<file path="src/rtl/cpu_pkg.sv">
// Shared CPU definitions: immediate classes and LEGv8 opcode patterns for the
// decode stage.
package cpu_pkg;

  typedef enum logic [2:0] {
    ImmNone = 3'd0,
    ImmD    = 3'd1,
    ImmI    = 3'd2,
    ImmCb   = 3'd3,
    ImmB    = 3'd4,
    ImmIw   = 3'd5
  } imm_type_e;

  // Opcodes are matched on the leading bits of instr[31:21]; width varies per format
  localparam logic [5:0]  OpB      = 6'b000101;
  localparam logic [5:0]  OpBl     = 6'b100101;
  localparam logic [7:0]  OpCbz    = 8'b10110100;
  localparam logic [7:0]  OpCbnz   = 8'b10110101;
  localparam logic [7:0]  OpBcond  = 8'b01010100;
  localparam logic [8:0]  OpMovz   = 9'b110100101;
  localparam logic [9:0]  OpAddi   = 10'b1001000100;
  localparam logic [9:0]  OpSubi   = 10'b1101000100;
  localparam logic [10:0] OpLdur   = 11'b11111000010;
  localparam logic [10:0] OpStur   = 11'b11111000000;

  localparam int unsigned ImmBW    = 26;
  localparam int unsigned ImmCbW   = 19;
  localparam int unsigned ImmIW    = 12;
  localparam int unsigned ImmDW    = 9;
  localparam int unsigned ImmIwW   = 16;

endpackage

</file>
<file path="src/rtl/imm_decode.sv">
// Combinational opcode classification and immediate extension for one
// instruction word. Branch offsets stay in words; EX applies the <<2.
module imm_decode
  import cpu_pkg::*;
#(
  parameter int unsigned DATA_W  = 64,
  parameter int unsigned INSTR_W = 32
) (
  input  logic [INSTR_W-1:0] instr,
  output logic [DATA_W-1:0]  imm,
  output imm_type_e          imm_type
);

  logic [5:0]  op6;
  logic [7:0]  op8;
  logic [8:0]  op9;
  logic [9:0]  op10;
  logic [10:0] op11;

  logic [DATA_W-1:0] imm_b;
  logic [DATA_W-1:0] imm_cb;
  logic [DATA_W-1:0] imm_i;
  logic [DATA_W-1:0] imm_d;
  logic [DATA_W-1:0] imm_iw;
  logic [DATA_W-1:0] imm16_ext;
  logic [1:0]        hw;

  // Register fields are irrelevant to immediate generation
  logic unused_rd;
  assign unused_rd = ^instr[4:0];

  assign op6  = instr[31:26];
  assign op8  = instr[31:24];
  assign op9  = instr[31:23];
  assign op10 = instr[31:22];
  assign op11 = instr[31:21];

  assign imm_b     = {{(DATA_W - ImmBW){instr[25]}}, instr[25:0]};
  assign imm_cb    = {{(DATA_W - ImmCbW){instr[23]}}, instr[23:5]};
  assign imm_i     = {{(DATA_W - ImmIW){1'b0}}, instr[21:10]};
  assign imm_d     = {{(DATA_W - ImmDW){instr[20]}}, instr[20:12]};
  assign imm16_ext = {{(DATA_W - ImmIwW){1'b0}}, instr[20:5]};
  assign hw        = instr[22:21];

  always_comb begin
    imm_iw = imm16_ext;
    unique case (hw)
      2'd0: imm_iw = imm16_ext;
      2'd1: imm_iw = imm16_ext << 16;
      2'd2: imm_iw = imm16_ext << 32;
      2'd3: imm_iw = imm16_ext << 48;
      default: imm_iw = imm16_ext;
    endcase
  end

  // First match wins, from the shortest opcode to the longest
  always_comb begin
    imm      = '0;
    imm_type = ImmNone;
    if (op6 == OpB || op6 == OpBl) begin
      imm      = imm_b;
      imm_type = ImmB;
    end else if (op8 == OpCbz || op8 == OpCbnz || op8 == OpBcond) begin
      imm      = imm_cb;
      imm_type = ImmCb;
    end else if (op9 == OpMovz) begin
      imm      = imm_iw;
      imm_type = ImmIw;
    end else if (op10 == OpAddi || op10 == OpSubi) begin
      imm      = imm_i;
      imm_type = ImmI;
    end else if (op11 == OpLdur || op11 == OpStur) begin
      imm      = imm_d;
      imm_type = ImmD;
    end
  end

endmodule

</file>
<file path="src/rtl/imm_gen_stage.sv">
// ID/EX pipeline register for the immediate path, with hazard stall and
// branch flush control around the imm_decode block.
module imm_gen_stage
  import cpu_pkg::*;
#(
  parameter int unsigned DATA_W  = 64,
  parameter int unsigned INSTR_W = 32
) (
  input  logic               clk,
  input  logic               reset,
  input  logic               in_valid,
  input  logic [INSTR_W-1:0] in_instr,
  input  logic [DATA_W-1:0]  in_pc,
  input  logic               stall,
  input  logic               flush,
  output logic               out_valid,
  output logic [DATA_W-1:0]  out_imm,
  output imm_type_e          out_imm_type,
  output logic [DATA_W-1:0]  out_pc
);

  logic [DATA_W-1:0] dec_imm;
  imm_type_e         dec_type;

  logic              valid_d, valid_q;
  logic [DATA_W-1:0] imm_d, imm_q;
  imm_type_e         type_d, type_q;
  logic [DATA_W-1:0] pc_d, pc_q;

  imm_decode #(
    .DATA_W  (DATA_W),
    .INSTR_W (INSTR_W)
  ) u_imm_decode (
    .instr    (in_instr),
    .imm      (dec_imm),
    .imm_type (dec_type)
  );

  // Flush beats stall; an invalid slot becomes a bubble but still carries its PC
  always_comb begin
    valid_d = valid_q;
    imm_d   = imm_q;
    type_d  = type_q;
    pc_d    = pc_q;
    if (flush) begin
      valid_d = 1'b0;
      imm_d   = '0;
      type_d  = ImmNone;
      pc_d    = in_pc;
    end else if (!stall) begin
      valid_d = in_valid;
      imm_d   = in_valid ? dec_imm : '0;
      type_d  = in_valid ? dec_type : ImmNone;
      pc_d    = in_pc;
    end
  end

  always_ff @(posedge clk or negedge reset) begin
    if (!reset) begin
      valid_q <= 1'b0;
      imm_q   <= '0;
      type_q  <= ImmNone;
      pc_q    <= '0;
    end else begin
      valid_q <= valid_d;
      imm_q   <= imm_d;
      type_q  <= type_d;
      pc_q    <= pc_d;
    end
  end

  assign out_valid    = valid_q;
  assign out_imm      = imm_q;
  assign out_imm_type = type_q;
  assign out_pc       = pc_q;

endmodule

</file>
<file path="config.mk">
export PLATFORM = asap7
export DESIGN_NAME = imm_gen_stage
export DESIGN_NICKNAME = d
export VERILOG_FILES = /design/src/rtl/cpu_pkg.sv /design/src/rtl/imm_decode.sv /design/src/rtl/imm_gen_stage.sv
export SDC_FILE = /design/constraint.sdc
export NUM_CORES = 1
export LEC_CHECK = 0
export BUFFER_PORTS_ARGS = -buffer_cell BUFx2_ASAP7_75t_R
export CAP_MARGIN = 20
export CORE_ASPECT_RATIO = 1.75
export CORE_UTILIZATION = 35
export CORNER = BC
export CTS_CLUSTER_DIAMETER = 5
export DETAILED_ROUTE_END_ITERATION = 16
export HOLD_SLACK_MARGIN = 5.0
export PLACE_DENSITY = 0.6
export SLEW_MARGIN = 20
export SYNTH_ARGS = -nofsm -noshare
export SYNTH_HDL_FRONTEND = slang
export SYNTH_SLANG_ARGS = --single-unit
</file>
<file path="constraint.sdc">
# times in ps, capacitances in fF
create_clock -name clk -period 210 [get_ports clk]
set_clock_uncertainty 5 [all_clocks]
set_input_delay 42 -clock clk [delete_from_list [all_inputs] [get_ports clk]]
set_output_delay 42 -clock clk [all_outputs]
set_load 5 [all_outputs]
</file>
## Word-level counts from Yosys, hierarchy flattened

Cells that the tools add are included.

| storage, ports and cells | value |
|---|---|
| bits in registers | 132 |
| logic and storage cells | 45 |
| bits of input ports | 101 |
| output and inout bits | 132 |

| operators by class | value |
|---|---|
| equality and inequality tests | 14 |
| multiplexer cells | 21 |
| reduce and logical (&&, ||, !) cells | 6 |

Operators with widths:

| kind | count |
|---|---|
| 2-to-1 mux 64 bit | 10 |
| case mux 64 bit (4 select lines) | 1 |
| == test 11 bit (second input constant) | 2 |
| 2-to-1 mux 3 bit | 7 |
| == test 10 bit (second input constant) | 2 |
| == test 8 bit (second input constant) | 2 |
| == test 9 bit (second input constant) | 1 |
| == test 8 x 7 -> 1 bit (second input constant) | 1 |
| == test 6 x 3 -> 1 bit (second input constant) | 1 |
| == test 6 bit (second input constant) | 1 |
| logical OR 1 bit | 5 |
| == test 2 bit (second input constant) | 2 |
| 2-to-1 mux 1 bit | 3 |
| == test 2 x 1 -> 1 bit (second input constant) | 1 |
| zero test 2 bit | 1 |
| inequality test 2 x 1 -> 1 bit (second input constant) | 1 |

## Logic depth before layout (Yosys ltp)

Gate-level depths: netlist (run 1).

| depth | value |
|---|---|
| depth after elaboration | 10 |
| mapped depth | 8 |
| depth with buffers taken out | 5 |

## Cells and area by module

A second synthesis (run 1) with hierarchy kept.

| second synthesis, totals | value |
|---|---|
| cell total of the unflattened synthesis | 726 |
| area total of the unflattened synthesis | 100.369 µm² |

By module, submodules not included:

| module | area each (µm²) | instances | cells each |
|---|---|---|---|
| imm_gen_stage | 85.774 | 1 | 583 |
| imm_decode | 14.595 | 1 | 143 |

## Worst setup path before layout (run 1)

OpenSTA, ideal clock, no wires.

| path | value |
|---|---|
| path type | input to register |
| start point | in in_instr[23] |
| end point | reg imm_q[25] (netlist: out_imm[25]) |
| slack | 6.4 ps |
| buffers on the path | 3 |
| required time | 190.1 ps |
| cell stages on the path | 8 |
| data arrival time | 183.8 ps |
| cells stage by stage | BUFx6f -> NOR2x2 -> AND5x1 -> AND3x2 -> BUFx6f -> BUFx12f -> OR3x1 -> AO221x2 |

| on the way | value |
|---|---|
| word-level cells in the longest chain between the ends | 10 |
| elaborated cells on any way between the ends | 15 |
| classes of those cells | 5 x eq/ne; 8 x mux; 2 x reduce/logical |

RTL lines:

| item | RTL line | text |
|---|---|---|
| start: declaration | imm_gen_stage.sv:12 | `input logic [INSTR_W-1:0] in_instr,` |
| == test 11 bit | imm_decode.sv:72 | `end else if (op11 == OpLdur \|\| op11 == OpStur) begin` |
| logical OR 1 bit | imm_decode.sv:72 |  |
| 2-to-1 mux 64 bit | imm_decode.sv:72 |  |
| 2-to-1 mux 64 bit | imm_decode.sv:69 | `end else if (op10 == OpAddi \|\| op10 == OpSubi) begin` |
| 2-to-1 mux 64 bit | imm_decode.sv:66 | `end else if (op9 == OpMovz) begin` |
| 2-to-1 mux 64 bit (*) | imm_decode.sv:63 | `end else if (op8 == OpCbz \|\| op8 == OpCbnz \|\| op8 == OpBcond) begin` |
| 2-to-1 mux 64 bit (*) | imm_decode.sv:60 | `if (op6 == OpB \|\| op6 == OpBl) begin` |
| 2-to-1 mux 64 bit (*) | imm_gen_stage.sv:52 | `imm_d = in_valid ? dec_imm : '0;` |
| 2-to-1 mux 64 bit (*) | imm_gen_stage.sv:50 | `end else if (!stall) begin` |
| 2-to-1 mux 64 bit (*) | imm_gen_stage.sv:45 | `if (flush) begin` |
| end signal: assignment | imm_gen_stage.sv:66 | `imm_q <= imm_d;` |
| end: declaration | imm_gen_stage.sv:26 | `logic [DATA_W-1:0] imm_d, imm_q;` |

Every way passes the cells marked *; elsewhere a longest branch is shown, timed or not. The select of a mux whose other input is x is not followed.
A chain may end at the register's enable or synchronous reset.

## Worst setup path after layout (run 1)

| path | value |
|---|---|
| start point | reg imm_q[9] (netlist: out_imm[9]) |
| end point | out out_imm[9] |

RTL lines:

| item | RTL line | text |
|---|---|---|
| end: declaration | imm_gen_stage.sv:17 | `output logic [DATA_W-1:0] out_imm,` |

No word-level cell between the ends.

==> run_summary.xml, run 1 <==
<?xml version="1.0" encoding="UTF-8"?>
<metrics>
  <group name="status">
    <metric name="status" unit="">finished clean</metric>
  </group>
  <group name="cells_and_area">
    <metric name="most_frequent_standard_cell_in_the_layout_excluding_fill_and_tap_cells" unit="">BUFx2_ASAP7_75t_R</metric>
    <metric name="regArea" unit="um2">50.04</metric>
    <metric name="area_growth_from_synthesis_to_final_layout" unit="%">43.01</metric>
    <metric name="n_antenna_cell" unit="">0</metric>
    <metric name="layout.nets" unit="">1367</metric>
    <metric name="utilization" unit="%">50.76</metric>
    <metric name="fillCellCount" unit="">1623</metric>
    <metric name="multi_input_combinational_cell_area" unit="um2">42.75</metric>
    <metric name="final_cell_mix" unit="">362 x BUFx2_ASAP7_75t_R, 139 x INVx1_ASAP7_75t_R, 132 x DFFASRHQNx1_ASAP7_75t_R, 132 x TIEHIx1_ASAP7_75t_R, 100 x AO21x1_ASAP7_75t_R</metric>
    <metric name="post_route_cells_drive_above_1_share" unit="%">43.78</metric>
  </group>
  <group name="clocking">
    <metric name="clock-sinks" unit="">132</metric>
    <metric name="postCtsSetupBuffers" unit="">0</metric>
    <metric name="insertion_delay_of_the_later_clocked_pin_in_the_worst_skew_pair" unit="ps">59</metric>
    <metric name="cts-htree-levels" unit="">4</metric>
    <metric name="cts.clk_slew.worst_paths" unit="ps">10</metric>
    <metric name="cts_inserted_buffers" unit="">17</metric>
    <metric name="clock_tree.buffer_depth" unit="">2</metric>
    <metric name="clock-root-buffer" unit="">BUFx8_ASAP7_75t_R</metric>
    <metric name="cts_tree" unit="">done</metric>
  </group>
  <group name="critical_path">
    <metric name="setup.worst_path.start_class" unit="">register</metric>
    <metric name="timing.setup.critical_path_class" unit="">reg2out</metric>
    <metric name="path_buf_inv" unit="">2</metric>
    <metric name="crit_slowest_cell" unit="">DFFASRHQNx1_ASAP7_75t_R</metric>
    <metric name="crit_family" unit="">flip-flops</metric>
    <metric name="cp-end-kind" unit="">output pin</metric>
    <metric name="critical_path.cell_chain" unit="">INVx1 &gt; BUFx2</metric>
    <metric name="cp_data_arrival_time" unit="ps">135</metric>
    <metric name="path_max_fanout" unit="">3</metric>
    <metric name="timing.critical_path.slowest_cell_delay" unit="ps">38</metric>
    <metric name="req_time_crit_path" unit="ps">163</metric>
  </group>
  <group name="placement">
    <metric name="detail_placement_hpwl" unit="um">2340</metric>
    <metric name="place_ws" unit="ps">-8.204</metric>
    <metric name="io_buffers" unit="">232</metric>
    <metric name="finalWeightedCongestion" unit="">0.5733</metric>
  </group>
  <group name="power">
    <metric name="total_power" unit="mW">2.559</metric>
    <metric name="power.static_leakage" unit="nW">83.10</metric>
    <metric name="irDropWorstVdd" unit="V">0.006769</metric>
    <metric name="pwr_cell_area" unit="nW/um2">17010</metric>
  </group>
  <group name="synth">
    <metric name="synth.yosys.seq_area_share" unit="%">47.57</metric>
    <metric name="synth-compound-area-share" unit="%">22.84</metric>
    <metric name="average_footprint_of_a_synthesized_cell" unit="um2">0.1377</metric>
    <metric name="synth_cell_type_count" unit="">29</metric>
    <metric name="yosys_register_bits" unit="">132</metric>
    <metric name="synth_simple_gate_area_share" unit="%">17.73</metric>
    <metric name="asyncSetResetFlopFracSynth" unit="%">100.0</metric>
    <metric name="ys.flop_type" unit="">DFFASRHQNx1_ASAP7_75t_R</metric>
    <metric name="yosys_warnings" unit="">1</metric>
    <metric name="syn-instance-count" unit="">764</metric>
    <metric name="synthesis.area" unit="um2">105.2</metric>
    <metric name="synth_fa_ha_area_share" unit="%">0</metric>
    <metric name="synth_xor_area_share" unit="%">0</metric>
    <metric name="dominant_combinational_cell_family_by_area_after_synthesis" unit="">compound AO/OA/AOI/OAI gates</metric>
  </group>
  <group name="route">
    <metric name="vias_per_cell" unit="">6.681</metric>
    <metric name="final_routed_wire_length_divided_by_cell_count" unit="um">2.218</metric>
    <metric name="final_antenna_net_count" unit="">0</metric>
    <metric name="routed_wl" unit="um">3210</metric>
    <metric name="detail_route.drc_violations" unit="">0</metric>
    <metric name="num_vias" unit="">9668</metric>
    <metric name="detail_route.first_pass.iterations" unit="">4</metric>
    <metric name="detailedRoute.firstIterationViolations" unit="">343</metric>
  </group>
  <group name="min_path">
    <metric name="worst_hold_path_type" unit="">in2reg</metric>
  </group>
  <group name="sta">
    <metric name="relSlewSlack" unit="%">53.85</metric>
    <metric name="finalWorstSetupSlack" unit="ps">28.43</metric>
    <metric name="final-hold-violation-count" unit="">0</metric>
    <metric name="timing_max_transition_violations_final" unit="">0</metric>
    <metric name="part_of_the_cycle_the_worst_path_needs" unit="%">86.46</metric>
    <metric name="setup_repair_after_global_routing_missed_its_margin" unit="">false</metric>
    <metric name="timing.setup.tns" unit="ps">0</metric>
    <metric name="tightest_slew" unit="ps">147.7</metric>
    <metric name="finalSetupViolations" unit="">0</metric>
    <metric name="max_freq" unit="MHz">5508</metric>
    <metric name="finalCriticalPeriod" unit="ps">181.6</metric>
    <metric name="whs" unit="ps">9.710</metric>
  </group>
  <group name="global_route">
    <metric name="grt_pass1_vias" unit="">8737</metric>
    <metric name="globalRouteTotalUtil" unit="%">10.34</metric>
    <metric name="grt-ovfl-total" unit="">0</metric>
    <metric name="grt_first_pass_wirelength" unit="um">4858</metric>
    <metric name="maximum_number_of_pins_on_one_net_before_global_route_repair" unit="">60</metric>
  </group>
  <group name="die">
    <metric name="die_height" unit="um">24.93</metric>
    <metric name="floorplan.initialDensity" unit="%">35.49</metric>
    <metric name="rows" unit="">84</metric>
    <metric name="design.die.area" unit="um2">376.6</metric>
    <metric name="die-width" unit="um">15.11</metric>
    <metric name="floorplan.io_pins" unit="">233</metric>
    <metric name="core_region_area" unit="um2">296.4</metric>
  </group>
  <group name="run">
    <metric name="max-cap-violations" unit="">0</metric>
  </group>
</metrics>
[metal layers]
layer | share of wire (%) | global-route usage (%) | vias to the layer above | wire length [um]
M7 | 0 | 0 | - | 0
M2 | 32 | 21.23 | 5236 | 1036
M5 | 4.3 | 3.838 | 0 | 137
M6 | 0 | 0 | 0 | 0
M4 | 12 | 3.540 | 117 | 387
M3 | 51 | 21.78 | 742 | 1648
M1 | - | - | 3573 | -
[worst paths after layout]
kind                            startpoint         endpoint  slack, ps  cells past startpoint
setup / recovery                out_imm[9]       out_imm[9]         28                      2
hold / removal                in_instr[19]      out_imm[14]         10                      3
setup reg to reg               out_imm[11]      out_imm[11]         92                      4
hold reg to reg            out_imm_type[1]  out_imm_type[1]         42                      2
max in group asynchronous            reset      out_imm[27]        146                      4
min in group asynchronous            reset       out_pc[46]         16                      4
[through the flow]
stage | cell area (um2) | instances
after floorplan | 110.9 | 895
after global placement | 133.5 | 1284
after detailed placement | 133.5 | 1284
after CTS | 150.4 | 1447
after global routing | 150.4 | 1447
final | 150.4 | 1447
[registers in the layout, indices dropped and copies added (netlist names)]
name	count
out_valid	1
out_pc	64
out_imm_type	3
out_imm	64
[power by group]
part | leakage, nW | internal, mW | switching (mW) | total (mW)
Clock | 7.16 | 0.920 | 0.464 | 1.38
Sequential | 14.3 | 0.679 | 0.0117 | 0.691
Combinational | 61.7 | 0.201 | 0.283 | 0.484
Total | 83.1 | 1.80 | 0.759 | 2.56
[tightest hold or removal path: stages]
cell	delay, ps
BUFx2_ASAP7_75t_R	17
AND3x1_ASAP7_75t_R	13
AO21x1_ASAP7_75t_R	13
[kinds of logic after synthesis]
family / count (synthesis)
compound gates: 214
buf+inv: 217
flops: 132
other cells: 1
simple gates: 200
[layout make-up]
cell class / count / share of cell area (%)
clock inverter: 9 / 0.5137
tie: 132 / 3.838
timing repair buffer: 425 / 22.10
inverter: 144 / 4.235
tap: 168 / 3.256
multi-input combinational: 414 / 28.42
clock buffer: 23 / 4.381
sequential: 132 / 33.26
[Yosys cell counts, types with 2 or more instances]
master / instances / area share (%)
AND2x2_ASAP7_75t_R: 18 / 1.5
AND3x1_ASAP7_75t_R: 91 / 7.6
AND3x2_ASAP7_75t_R: 2 / 0.19
AND4x1_ASAP7_75t_R: 33 / 3.2
AND4x2_ASAP7_75t_R: 2 / 0.22
AND5x1_ASAP7_75t_R: 3 / 0.33
AND5x2_ASAP7_75t_R: 2 / 0.55
AO21x1_ASAP7_75t_R: 100 / 8.3
AO221x1_ASAP7_75t_R: 16 / 2.2
AO221x2_ASAP7_75t_R: 40 / 6.1
AO32x1_ASAP7_75t_R: 30 / 3.3
BUFx2_ASAP7_75t_R: 62 / 4.3
BUFx3_ASAP7_75t_R: 3 / 0.25
BUFx6f_ASAP7_75t_R: 7 / 0.97
DFFASRHQNx1_ASAP7_75t_R: 132 / 48
INVx1_ASAP7_75t_R: 139 / 5.8
INVx2_ASAP7_75t_R: 5 / 0.28
OA21x2_ASAP7_75t_R: 23 / 2.2
OA22x2_ASAP7_75t_R: 2 / 0.28
OR2x2_ASAP7_75t_R: 4 / 0.33
OR3x1_ASAP7_75t_R: 42 / 3.5
[repair_timing]
action / CTS / global route
hold endpoints to repair: 84 / 0
gates resized for setup: 0 / 0
hold buffers: 131 / 0
Power figures use the tool's default switching activity.
==> run 2, diff against run 1 <==
--- a/config.mk
+++ b/config.mk
@@ -17,4 +17,6 @@
 export SLEW_MARGIN = 20
 export SYNTH_ARGS = -nofsm -noshare
 export SYNTH_HDL_FRONTEND = slang
+export SYNTH_HIERARCHICAL = 1
+export SYNTH_MINIMUM_KEEP_SIZE = 0
 export SYNTH_SLANG_ARGS = --single-unit
==> run 2 against run 1 <==
Critical path depth up 6; first-iteration DRC count shrank 37%; register-to-register slack improved by 17 ps; final cell count shrank 3.9%; final area shrank 4.5%; critical path type is now in2reg; largest power group unchanged; highest routed layer unchanged; count of clock-buffer cells in the layout is 6 higher; worst hold slack lost 1.0 ps; sequential power is essentially flat; largest cell class unchanged.
==> run_summary.xml, run 2 <==
<?xml version="1.0" encoding="UTF-8"?>
<metrics>
  <group name="critical_path">
    <metric name="crit_start" unit="">in_instr[27]</metric>
    <metric name="req_time_crit_path" unit="ps">243</metric>
    <metric name="r2r-start" unit="">out_pc[18]</metric>
    <metric name="crit_family" unit="">simple AND/OR/NAND/NOR gates</metric>
    <metric name="critical_path.most_common_cell" unit="">AND2x2_ASAP7_75t_R</metric>
    <metric name="cp_data_arrival_time" unit="ps">215</metric>
    <metric name="timing.critical_path.slowest_cell_delay" unit="ps">38</metric>
    <metric name="setup.worst_path.start_class" unit="">input port</metric>
    <metric name="path_max_fanout" unit="">16</metric>
    <metric name="timing.setup.critical_path_class" unit="">in2reg</metric>
    <metric name="crit_slowest_cell" unit="">AND3x2_ASAP7_75t_R</metric>
    <metric name="path_buf_inv" unit="">1</metric>
    <metric name="critical_path.cell_chain" unit="">BUFx2 &gt; NOR2x1 &gt; AND5x2 &gt; AND2x2 &gt; AND3x2 &gt; AO21x1 &gt; AND2x2 &gt; AO32x1</metric>
    <metric name="cp-end-kind" unit="">register</metric>
  </group>
  <group name="cells_and_area">
    <metric name="final_cell_mix" unit="">366 x BUFx2_ASAP7_75t_R, 138 x INVx1_ASAP7_75t_R, 132 x DFFASRHQNx1_ASAP7_75t_R, 132 x TIEHIx1_ASAP7_75t_R, 104 x AO21x1_ASAP7_75t_R</metric>
    <metric name="n_antenna_cell" unit="">0</metric>
    <metric name="post_route_cells_drive_above_1_share" unit="%">44.25</metric>
    <metric name="area_growth_from_synthesis_to_final_layout" unit="%">43.11</metric>
    <metric name="layout.nets" unit="">1315</metric>
    <metric name="most_frequent_standard_cell_in_the_layout_excluding_fill_and_tap_cells" unit="">BUFx2_ASAP7_75t_R</metric>
    <metric name="fin_cells" unit="">1391</metric>
  </group>
  <group name="sta">
    <metric name="tightest_slew" unit="ps">140.2</metric>
    <metric name="final-hold-violation-count" unit="">0</metric>
    <metric name="relSlewSlack" unit="%">56.17</metric>
    <metric name="part_of_the_cycle_the_worst_path_needs" unit="%">86.94</metric>
    <metric name="timing_max_transition_violations_final" unit="">0</metric>
    <metric name="setup_repair_after_global_routing_missed_its_margin" unit="">false</metric>
    <metric name="max_freq" unit="MHz">5477</metric>
    <metric name="finalCriticalPeriod" unit="ps">182.6</metric>
    <metric name="finalSetupViolations" unit="">0</metric>
    <metric name="whs" unit="ps">8.683</metric>
  </group>
  <group name="global_route">
    <metric name="grt-ovfl-total" unit="">0</metric>
    <metric name="grt_pass1_vias" unit="">8422</metric>
    <metric name="globalRouteTotalUtil" unit="%">10.24</metric>
    <metric name="grt_first_pass_wirelength" unit="um">4567</metric>
    <metric name="maximum_number_of_pins_on_one_net_before_global_route_repair" unit="">81</metric>
  </group>
  <group name="power">
    <metric name="total_power" unit="mW">2.630</metric>
    <metric name="irDropWorstVdd" unit="V">0.009427</metric>
    <metric name="pwr_cell_area" unit="nW/um2">18310</metric>
    <metric name="power.static_leakage" unit="nW">75.56</metric>
  </group>
  <group name="placement">
    <metric name="dp_cells" unit="">1226</metric>
    <metric name="io_buffers" unit="">232</metric>
    <metric name="detail_placement_hpwl" unit="um">2084</metric>
    <metric name="finalWeightedCongestion" unit="">0.5775</metric>
  </group>
  <group name="route">
    <metric name="detail_route.drc_violations" unit="">0</metric>
    <metric name="num_vias" unit="">9157</metric>
    <metric name="final_antenna_net_count" unit="">0</metric>
    <metric name="routed_wl" unit="um">3006</metric>
    <metric name="detailedRoute.firstIterationViolations" unit="">215</metric>
    <metric name="detail_route.first_pass.iterations" unit="">4</metric>
    <metric name="final_routed_wire_length_divided_by_cell_count" unit="um">2.161</metric>
    <metric name="vias_per_cell" unit="">6.583</metric>
  </group>
  <group name="synth">
    <metric name="synth.area.top_cells" unit="">DFFASRHQNx1_ASAP7_75t_R 50%, AO21x1_ASAP7_75t_R 9.1%, AO32x1_ASAP7_75t_R 7.9%</metric>
    <metric name="synthesis.area" unit="um2">100.4</metric>
    <metric name="netlist_top_cells_count" unit="">138 x INVx1_ASAP7_75t_R, 132 x DFFASRHQNx1_ASAP7_75t_R, 104 x AO21x1_ASAP7_75t_R</metric>
    <metric name="synth_top_area_share" unit="%">49.85</metric>
    <metric name="syn-instance-count" unit="">726</metric>
    <metric name="yosys_register_bits" unit="">132</metric>
    <metric name="synth_largest_area_cell" unit="">DFFASRHQNx1_ASAP7_75t_R</metric>
    <metric name="yosys_warnings" unit="">33</metric>
    <metric name="asyncSetResetFlopFracSynth" unit="%">100.0</metric>
    <metric name="synth.yosys.seq_area_share" unit="%">49.85</metric>
    <metric name="average_footprint_of_a_synthesized_cell" unit="um2">0.1382</metric>
    <metric name="ys.flop_type" unit="">DFFASRHQNx1_ASAP7_75t_R</metric>
    <metric name="synth_most_common_cell" unit="">INVx1_ASAP7_75t_R</metric>
    <metric name="synth_cell_type_count" unit="">31</metric>
  </group>
  <group name="clocking">
    <metric name="cts_inserted_buffers" unit="">17</metric>
    <metric name="insertion_delay_of_the_later_clocked_pin_in_the_worst_skew_pair" unit="ps">60</metric>
    <metric name="clock-sinks" unit="">132</metric>
    <metric name="clock-root-buffer" unit="">BUFx8_ASAP7_75t_R</metric>
    <metric name="postCtsSetupBuffers" unit="">0</metric>
    <metric name="cts-htree-levels" unit="">4</metric>
    <metric name="cts_tree" unit="">done</metric>
    <metric name="clock_tree.buffer_depth" unit="">2</metric>
    <metric name="cts_repair_resizes" unit="">0</metric>
    <metric name="cts.clk_slew.worst_paths" unit="ps">9</metric>
  </group>
  <group name="die">
    <metric name="die-width" unit="um">14.80</metric>
    <metric name="floorplan.initialDensity" unit="%">35.57</metric>
    <metric name="die_height" unit="um">24.40</metric>
    <metric name="core_region_area" unit="um2">282.2</metric>
    <metric name="floorplan.io_pins" unit="">233</metric>
    <metric name="design.die.area" unit="um2">361.2</metric>
    <metric name="rows" unit="">82</metric>
  </group>
  <group name="run">
    <metric name="max-cap-violations" unit="">0</metric>
  </group>
  <group name="min_path">
    <metric name="worst_hold_path_type" unit="">in2reg</metric>
    <metric name="hold_start" unit="">flush</metric>
  </group>
  <group name="status">
    <metric name="status" unit="">finished clean</metric>
  </group>
</metrics>
run 2: cell types whose count changed after synthesis, sizes merged, moves of 4 or more:
cell   delta
AO21     +20
BUF      -12
OR3      -40
AO221    -43
AND3     -24
AO32     +38
OR2       +5
AND2     +56
INV       -4
AND4     -31
OA21     -22
AO22     +15
run 2: layer usage:
layer / vias up / share of wire [%] / wire (um) / GRT usage, %
M1: 3331 / - / - / -
M2: 4969 / 33 / 993 / 21.30
M3: 733 / 50 / 1512 / 20.99
M6: 0 / 0 / 0 / 0
M5: 0 / 4.5 / 134 / 3.560
M4: 124 / 12 / 366 / 4.394
M7: - / 0 / 0 / 0
run 2: kinds of logic after synthesis:
kind of cell / synth area share [%]
compound gates: 23.43
buf+inv: 11.55
simple gates: 15.12
flops: 49.85
other cells: 0.04358
run 2: worst reg2reg max path, stage by stage, from the launching register on:
cell	delay, ps
DFFASRHQNx1_ASAP7_75t_R	40
INVx1_ASAP7_75t_R	11
AND3x1_ASAP7_75t_R	19
AO21x1_ASAP7_75t_R	13
run 2: through the flow:
stage | utilization, % | setup slack, ps | area [um2] | TNS, ps
floorplan | - | -18.59 | 106.3 | -411.5
global placement | 44.70 | -21.96 | 126.1 | -1255
detailed placement | 44.70 | -22.64 | 126.1 | -1254
CTS | 50.88 | 28.53 | 143.6 | 0
global route | 50.91 | 24.97 | 143.6 | 0
finish | 50.91 | 27.43 | 143.6 | 0
run 2: path summary, 6_finish.rpt:
| check | end | slack [ps] | cells past startpoint |
|---|---|---|---|
| max | out_imm[41] | 27 | 8 |
| min | out_valid | 9 | 3 |
| max reg2reg | out_pc[18] | 110 | 3 |
| min reg2reg | out_imm[11] | 44 | 2 |
| max in group asynchronous | out_imm[63] | 120 | 5 |
| min in group asynchronous | out_imm[10] | 16 | 4 |
run 2: what timing repair did:
item                                    CTS  global route
endpoints found under the setup margin    0             0
hold buffers                            132             1
hold endpoints to repair                 90             1
run 2: layout make-up:
class                   count  area (um2)
clock buffers              29       7.552
fillers                  1456       138.5
multi-input cells         392       38.72
clock inverters             3      0.2770
flip-flops and latches    132       50.04
well taps                 164       4.782
inverters                 140       6.197
tie cells                 132       5.774
repair buffers            399       30.30
run 2: power breakdown:
part           internal (mW)  total (mW)  switching [mW]
Sequential             0.678       0.691          0.0126
Clock                   1.02        1.47           0.451
Combinational          0.189       0.466           0.277
==> run 3, diff against run 2 <==
--- a/config.mk
+++ b/config.mk
@@ -10,10 +10,12 @@
 export CORE_ASPECT_RATIO = 1.75
 export CORE_UTILIZATION = 35
 export CORNER = BC
+export CTS_BUF_LIST = BUFx16f_ASAP7_75t_R
 export CTS_CLUSTER_DIAMETER = 5
 export DETAILED_ROUTE_END_ITERATION = 16
 export HOLD_SLACK_MARGIN = 5.0
 export PLACE_DENSITY = 0.6
+export SKIP_LAST_GASP = 1
 export SLEW_MARGIN = 20
 export SYNTH_ARGS = -nofsm -noshare
 export SYNTH_HDL_FRONTEND = slang
==> constraint.sdc (replaced) <==
# times in ps, capacitances in fF
create_clock -name clk -period 210 [get_ports clk]
set_clock_uncertainty 5 [all_clocks]
set_input_delay 10.5 -clock clk [delete_from_list [all_inputs] [get_ports clk]]
set_output_delay 10.5 -clock clk [all_outputs]
set_load 5 [all_outputs]
==> run 3 against run 2 <==
Combinational power increased by 13%; worst hold slack worse by 0.27 ps; utilization rose by 2.0 points; non-clock buffer count is 107 higher; power is 8.1% lower; routed wire length is 5.2% higher; largest cell class unchanged; largest power group unchanged.
==> run_summary.xml, run 3 (synthesis gave the netlist of run 2 again) <==
<?xml version="1.0" encoding="UTF-8"?>
<metrics>
  <group name="clocking">
    <metric name="clock-root-buffer" unit="">BUFx16f_ASAP7_75t_R</metric>
    <metric name="cts_tree" unit="">done</metric>
    <metric name="cts_inserted_buffers" unit="">17</metric>
    <metric name="insertion_delay_of_the_later_clocked_pin_in_the_worst_skew_pair" unit="ps">47</metric>
    <metric name="clock_tree.buffer_depth" unit="">2</metric>
    <metric name="postCtsSetupBuffers" unit="">0</metric>
    <metric name="cts.clk_slew.worst_paths" unit="ps">9</metric>
    <metric name="cts-htree-levels" unit="">4</metric>
    <metric name="clock-sinks" unit="">132</metric>
  </group>
  <group name="critical_path">
    <metric name="path_max_fanout" unit="">16</metric>
    <metric name="req_time_crit_path" unit="ps">233</metric>
    <metric name="timing.setup.critical_path_class" unit="">in2reg</metric>
    <metric name="setup.worst_path.start_class" unit="">input port</metric>
    <metric name="cp-end-kind" unit="">register</metric>
    <metric name="cp_data_arrival_time" unit="ps">192</metric>
  </group>
  <group name="sta">
    <metric name="finalWorstSetupSlack" unit="ps">40.28</metric>
    <metric name="finalSetupViolations" unit="">0</metric>
    <metric name="tightest_slew" unit="ps">159.9</metric>
    <metric name="setup_repair_after_global_routing_missed_its_margin" unit="">false</metric>
    <metric name="relSlewSlack" unit="%">50.04</metric>
    <metric name="max_freq" unit="MHz">5892</metric>
    <metric name="part_of_the_cycle_the_worst_path_needs" unit="%">80.82</metric>
    <metric name="timing_max_transition_violations_final" unit="">0</metric>
    <metric name="timing.setup.tns" unit="ps">0</metric>
    <metric name="final-hold-violation-count" unit="">0</metric>
    <metric name="finalCriticalPeriod" unit="ps">169.7</metric>
    <metric name="whs" unit="ps">8.408</metric>
  </group>
  <group name="min_path">
    <metric name="worst_hold_path_type" unit="">in2async</metric>
  </group>
  <group name="placement">
    <metric name="io_buffers" unit="">232</metric>
    <metric name="finalWeightedCongestion" unit="">0.5777</metric>
    <metric name="place_ws" unit="ps">0.7578</metric>
    <metric name="detail_placement_hpwl" unit="um">2053</metric>
    <metric name="dpl-instance-area" unit="um2">124.9</metric>
  </group>
  <group name="cells_and_area">
    <metric name="final_cell_mix" unit="">482 x BUFx2_ASAP7_75t_R, 143 x INVx1_ASAP7_75t_R, 132 x DFFASRHQNx1_ASAP7_75t_R, 132 x TIEHIx1_ASAP7_75t_R, 104 x AO21x1_ASAP7_75t_R</metric>
    <metric name="most_frequent_standard_cell_in_the_layout_excluding_fill_and_tap_cells" unit="">BUFx2_ASAP7_75t_R</metric>
    <metric name="multi_input_combinational_cell_area" unit="um2">38.70</metric>
    <metric name="post-route-cell-area" unit="um2">149.4</metric>
    <metric name="layout.nets" unit="">1422</metric>
    <metric name="utilization" unit="%">52.96</metric>
    <metric name="post_route_cells_drive_above_1_share" unit="%">48.16</metric>
    <metric name="fillCellCount" unit="">1440</metric>
    <metric name="n_antenna_cell" unit="">0</metric>
    <metric name="regArea" unit="um2">50.04</metric>
    <metric name="area_growth_from_synthesis_to_final_layout" unit="%">48.87</metric>
  </group>
  <group name="die">
    <metric name="die-width" unit="um">14.80</metric>
    <metric name="design.die.area" unit="um2">361.2</metric>
    <metric name="floorplan.io_pins" unit="">233</metric>
    <metric name="core_region_area" unit="um2">282.2</metric>
    <metric name="rows" unit="">82</metric>
    <metric name="die_height" unit="um">24.40</metric>
    <metric name="floorplan.initialDensity" unit="%">35.57</metric>
  </group>
  <group name="status">
    <metric name="status" unit="">finished clean</metric>
  </group>
  <group name="run">
    <metric name="max-cap-violations" unit="">0</metric>
  </group>
  <group name="global_route">
    <metric name="grt-ovfl-total" unit="">0</metric>
    <metric name="grt_first_pass_wirelength" unit="um">4791</metric>
    <metric name="maximum_number_of_pins_on_one_net_before_global_route_repair" unit="">79</metric>
    <metric name="grt_pass1_vias" unit="">9103</metric>
    <metric name="globalRouteTotalUtil" unit="%">10.74</metric>
  </group>
  <group name="route">
    <metric name="vias_per_cell" unit="">6.456</metric>
    <metric name="detailedRoute.firstIterationViolations" unit="">269</metric>
    <metric name="final_routed_wire_length_divided_by_cell_count" unit="um">2.112</metric>
    <metric name="detail_route.first_pass.iterations" unit="">4</metric>
    <metric name="final_antenna_net_count" unit="">0</metric>
    <metric name="detail_route.drc_violations" unit="">0</metric>
    <metric name="routed_wl" unit="um">3162</metric>
    <metric name="num_vias" unit="">9664</metric>
  </group>
  <group name="power">
    <metric name="irDropWorstVdd" unit="V">0.007146</metric>
    <metric name="pwr_cell_area" unit="nW/um2">16170</metric>
    <metric name="power.static_leakage" unit="nW">77.85</metric>
  </group>
</metrics>
run 3: cell types whose count changed in the layout (fill, tap and decap cells not counted), sizes merged:
cell  delta
BUF     +95
INV     +11
run 3: final cells by class:
| type | count | area share (%) |
|---|---|---|
| Clock inverter | 14 | 0.5172 |
| Timing Repair Buffer | 506 | 25.23 |
| Multi-Input combinational cell | 392 | 25.90 |
| Tap cell | 164 | 3.201 |
| Inverter | 140 | 4.147 |
| Sequential cell | 132 | 33.49 |
| Clock buffer | 17 | 3.649 |
| Tie cell | 132 | 3.864 |
run 3: critical path, stage by stage:
cell and delay (ps):
BUFx2_ASAP7_75t_R 15, AND2x2_ASAP7_75t_R 19, AND5x2_ASAP7_75t_R 35, AND2x2_ASAP7_75t_R 19, AND3x2_ASAP7_75t_R 38, AO21x1_ASAP7_75t_R 19
AND2x2_ASAP7_75t_R 14, AO32x1_ASAP7_75t_R 18
run 3: metal layers:
| metal | GRT usage, % | vias up | wire length (um) |
|---|---|---|---|
| M7 | 0 | - | 0 |
| M6 | 0 | 0 | 0 |
| M5 | 4.135 | 2 | 146 |
| M4 | 4.417 | 133 | 367 |
| M3 | 22.30 | 730 | 1611 |
| M2 | 21.72 | 5255 | 1036 |
| M1 | - | 3544 | - |
run 3: path summary, 6_finish.rpt:
check / slack [ps] / startpoint / cells past startpoint / endpoint
setup / recovery: 40 / in_instr[28] / 8 / out_imm[34]
hold / removal: 8 / reset / 5 / out_imm_type[2]
setup reg to reg: 95 / out_pc[24] / 4 / out_pc[24]
hold reg to reg: 44 / out_imm[12] / 2 / out_imm[12]
max in group asynchronous: 143 / reset / 5 / out_pc[18]
min in group clk: 8 / in_pc[11] / 5 / out_pc[11]
run 3: report_power, final:
part	total, mW	switching, mW	leakage (nW)	internal [mW]
Sequential	0.693	0.0132	14.3	0.680
Clock	1.20	0.440	5.95	0.756
Combinational	0.527	0.295	57.6	0.231
run 3: what timing repair did:
item	in CTS	in global routing
hold buffers	250	1
hold endpoints to repair	123	1
gates resized for setup	0	0
run 3: metrics by stage:
stage | total power, mW | instances
2_1_floorplan | 0.9660 | 857
3_3_place_gp | 1.104 | 1215
3_5_place_dp | 1.105 | 1215
4_1_cts | 2.422 | 1496
5_1_grt | 2.485 | 1497
6_report | 2.417 | 1497
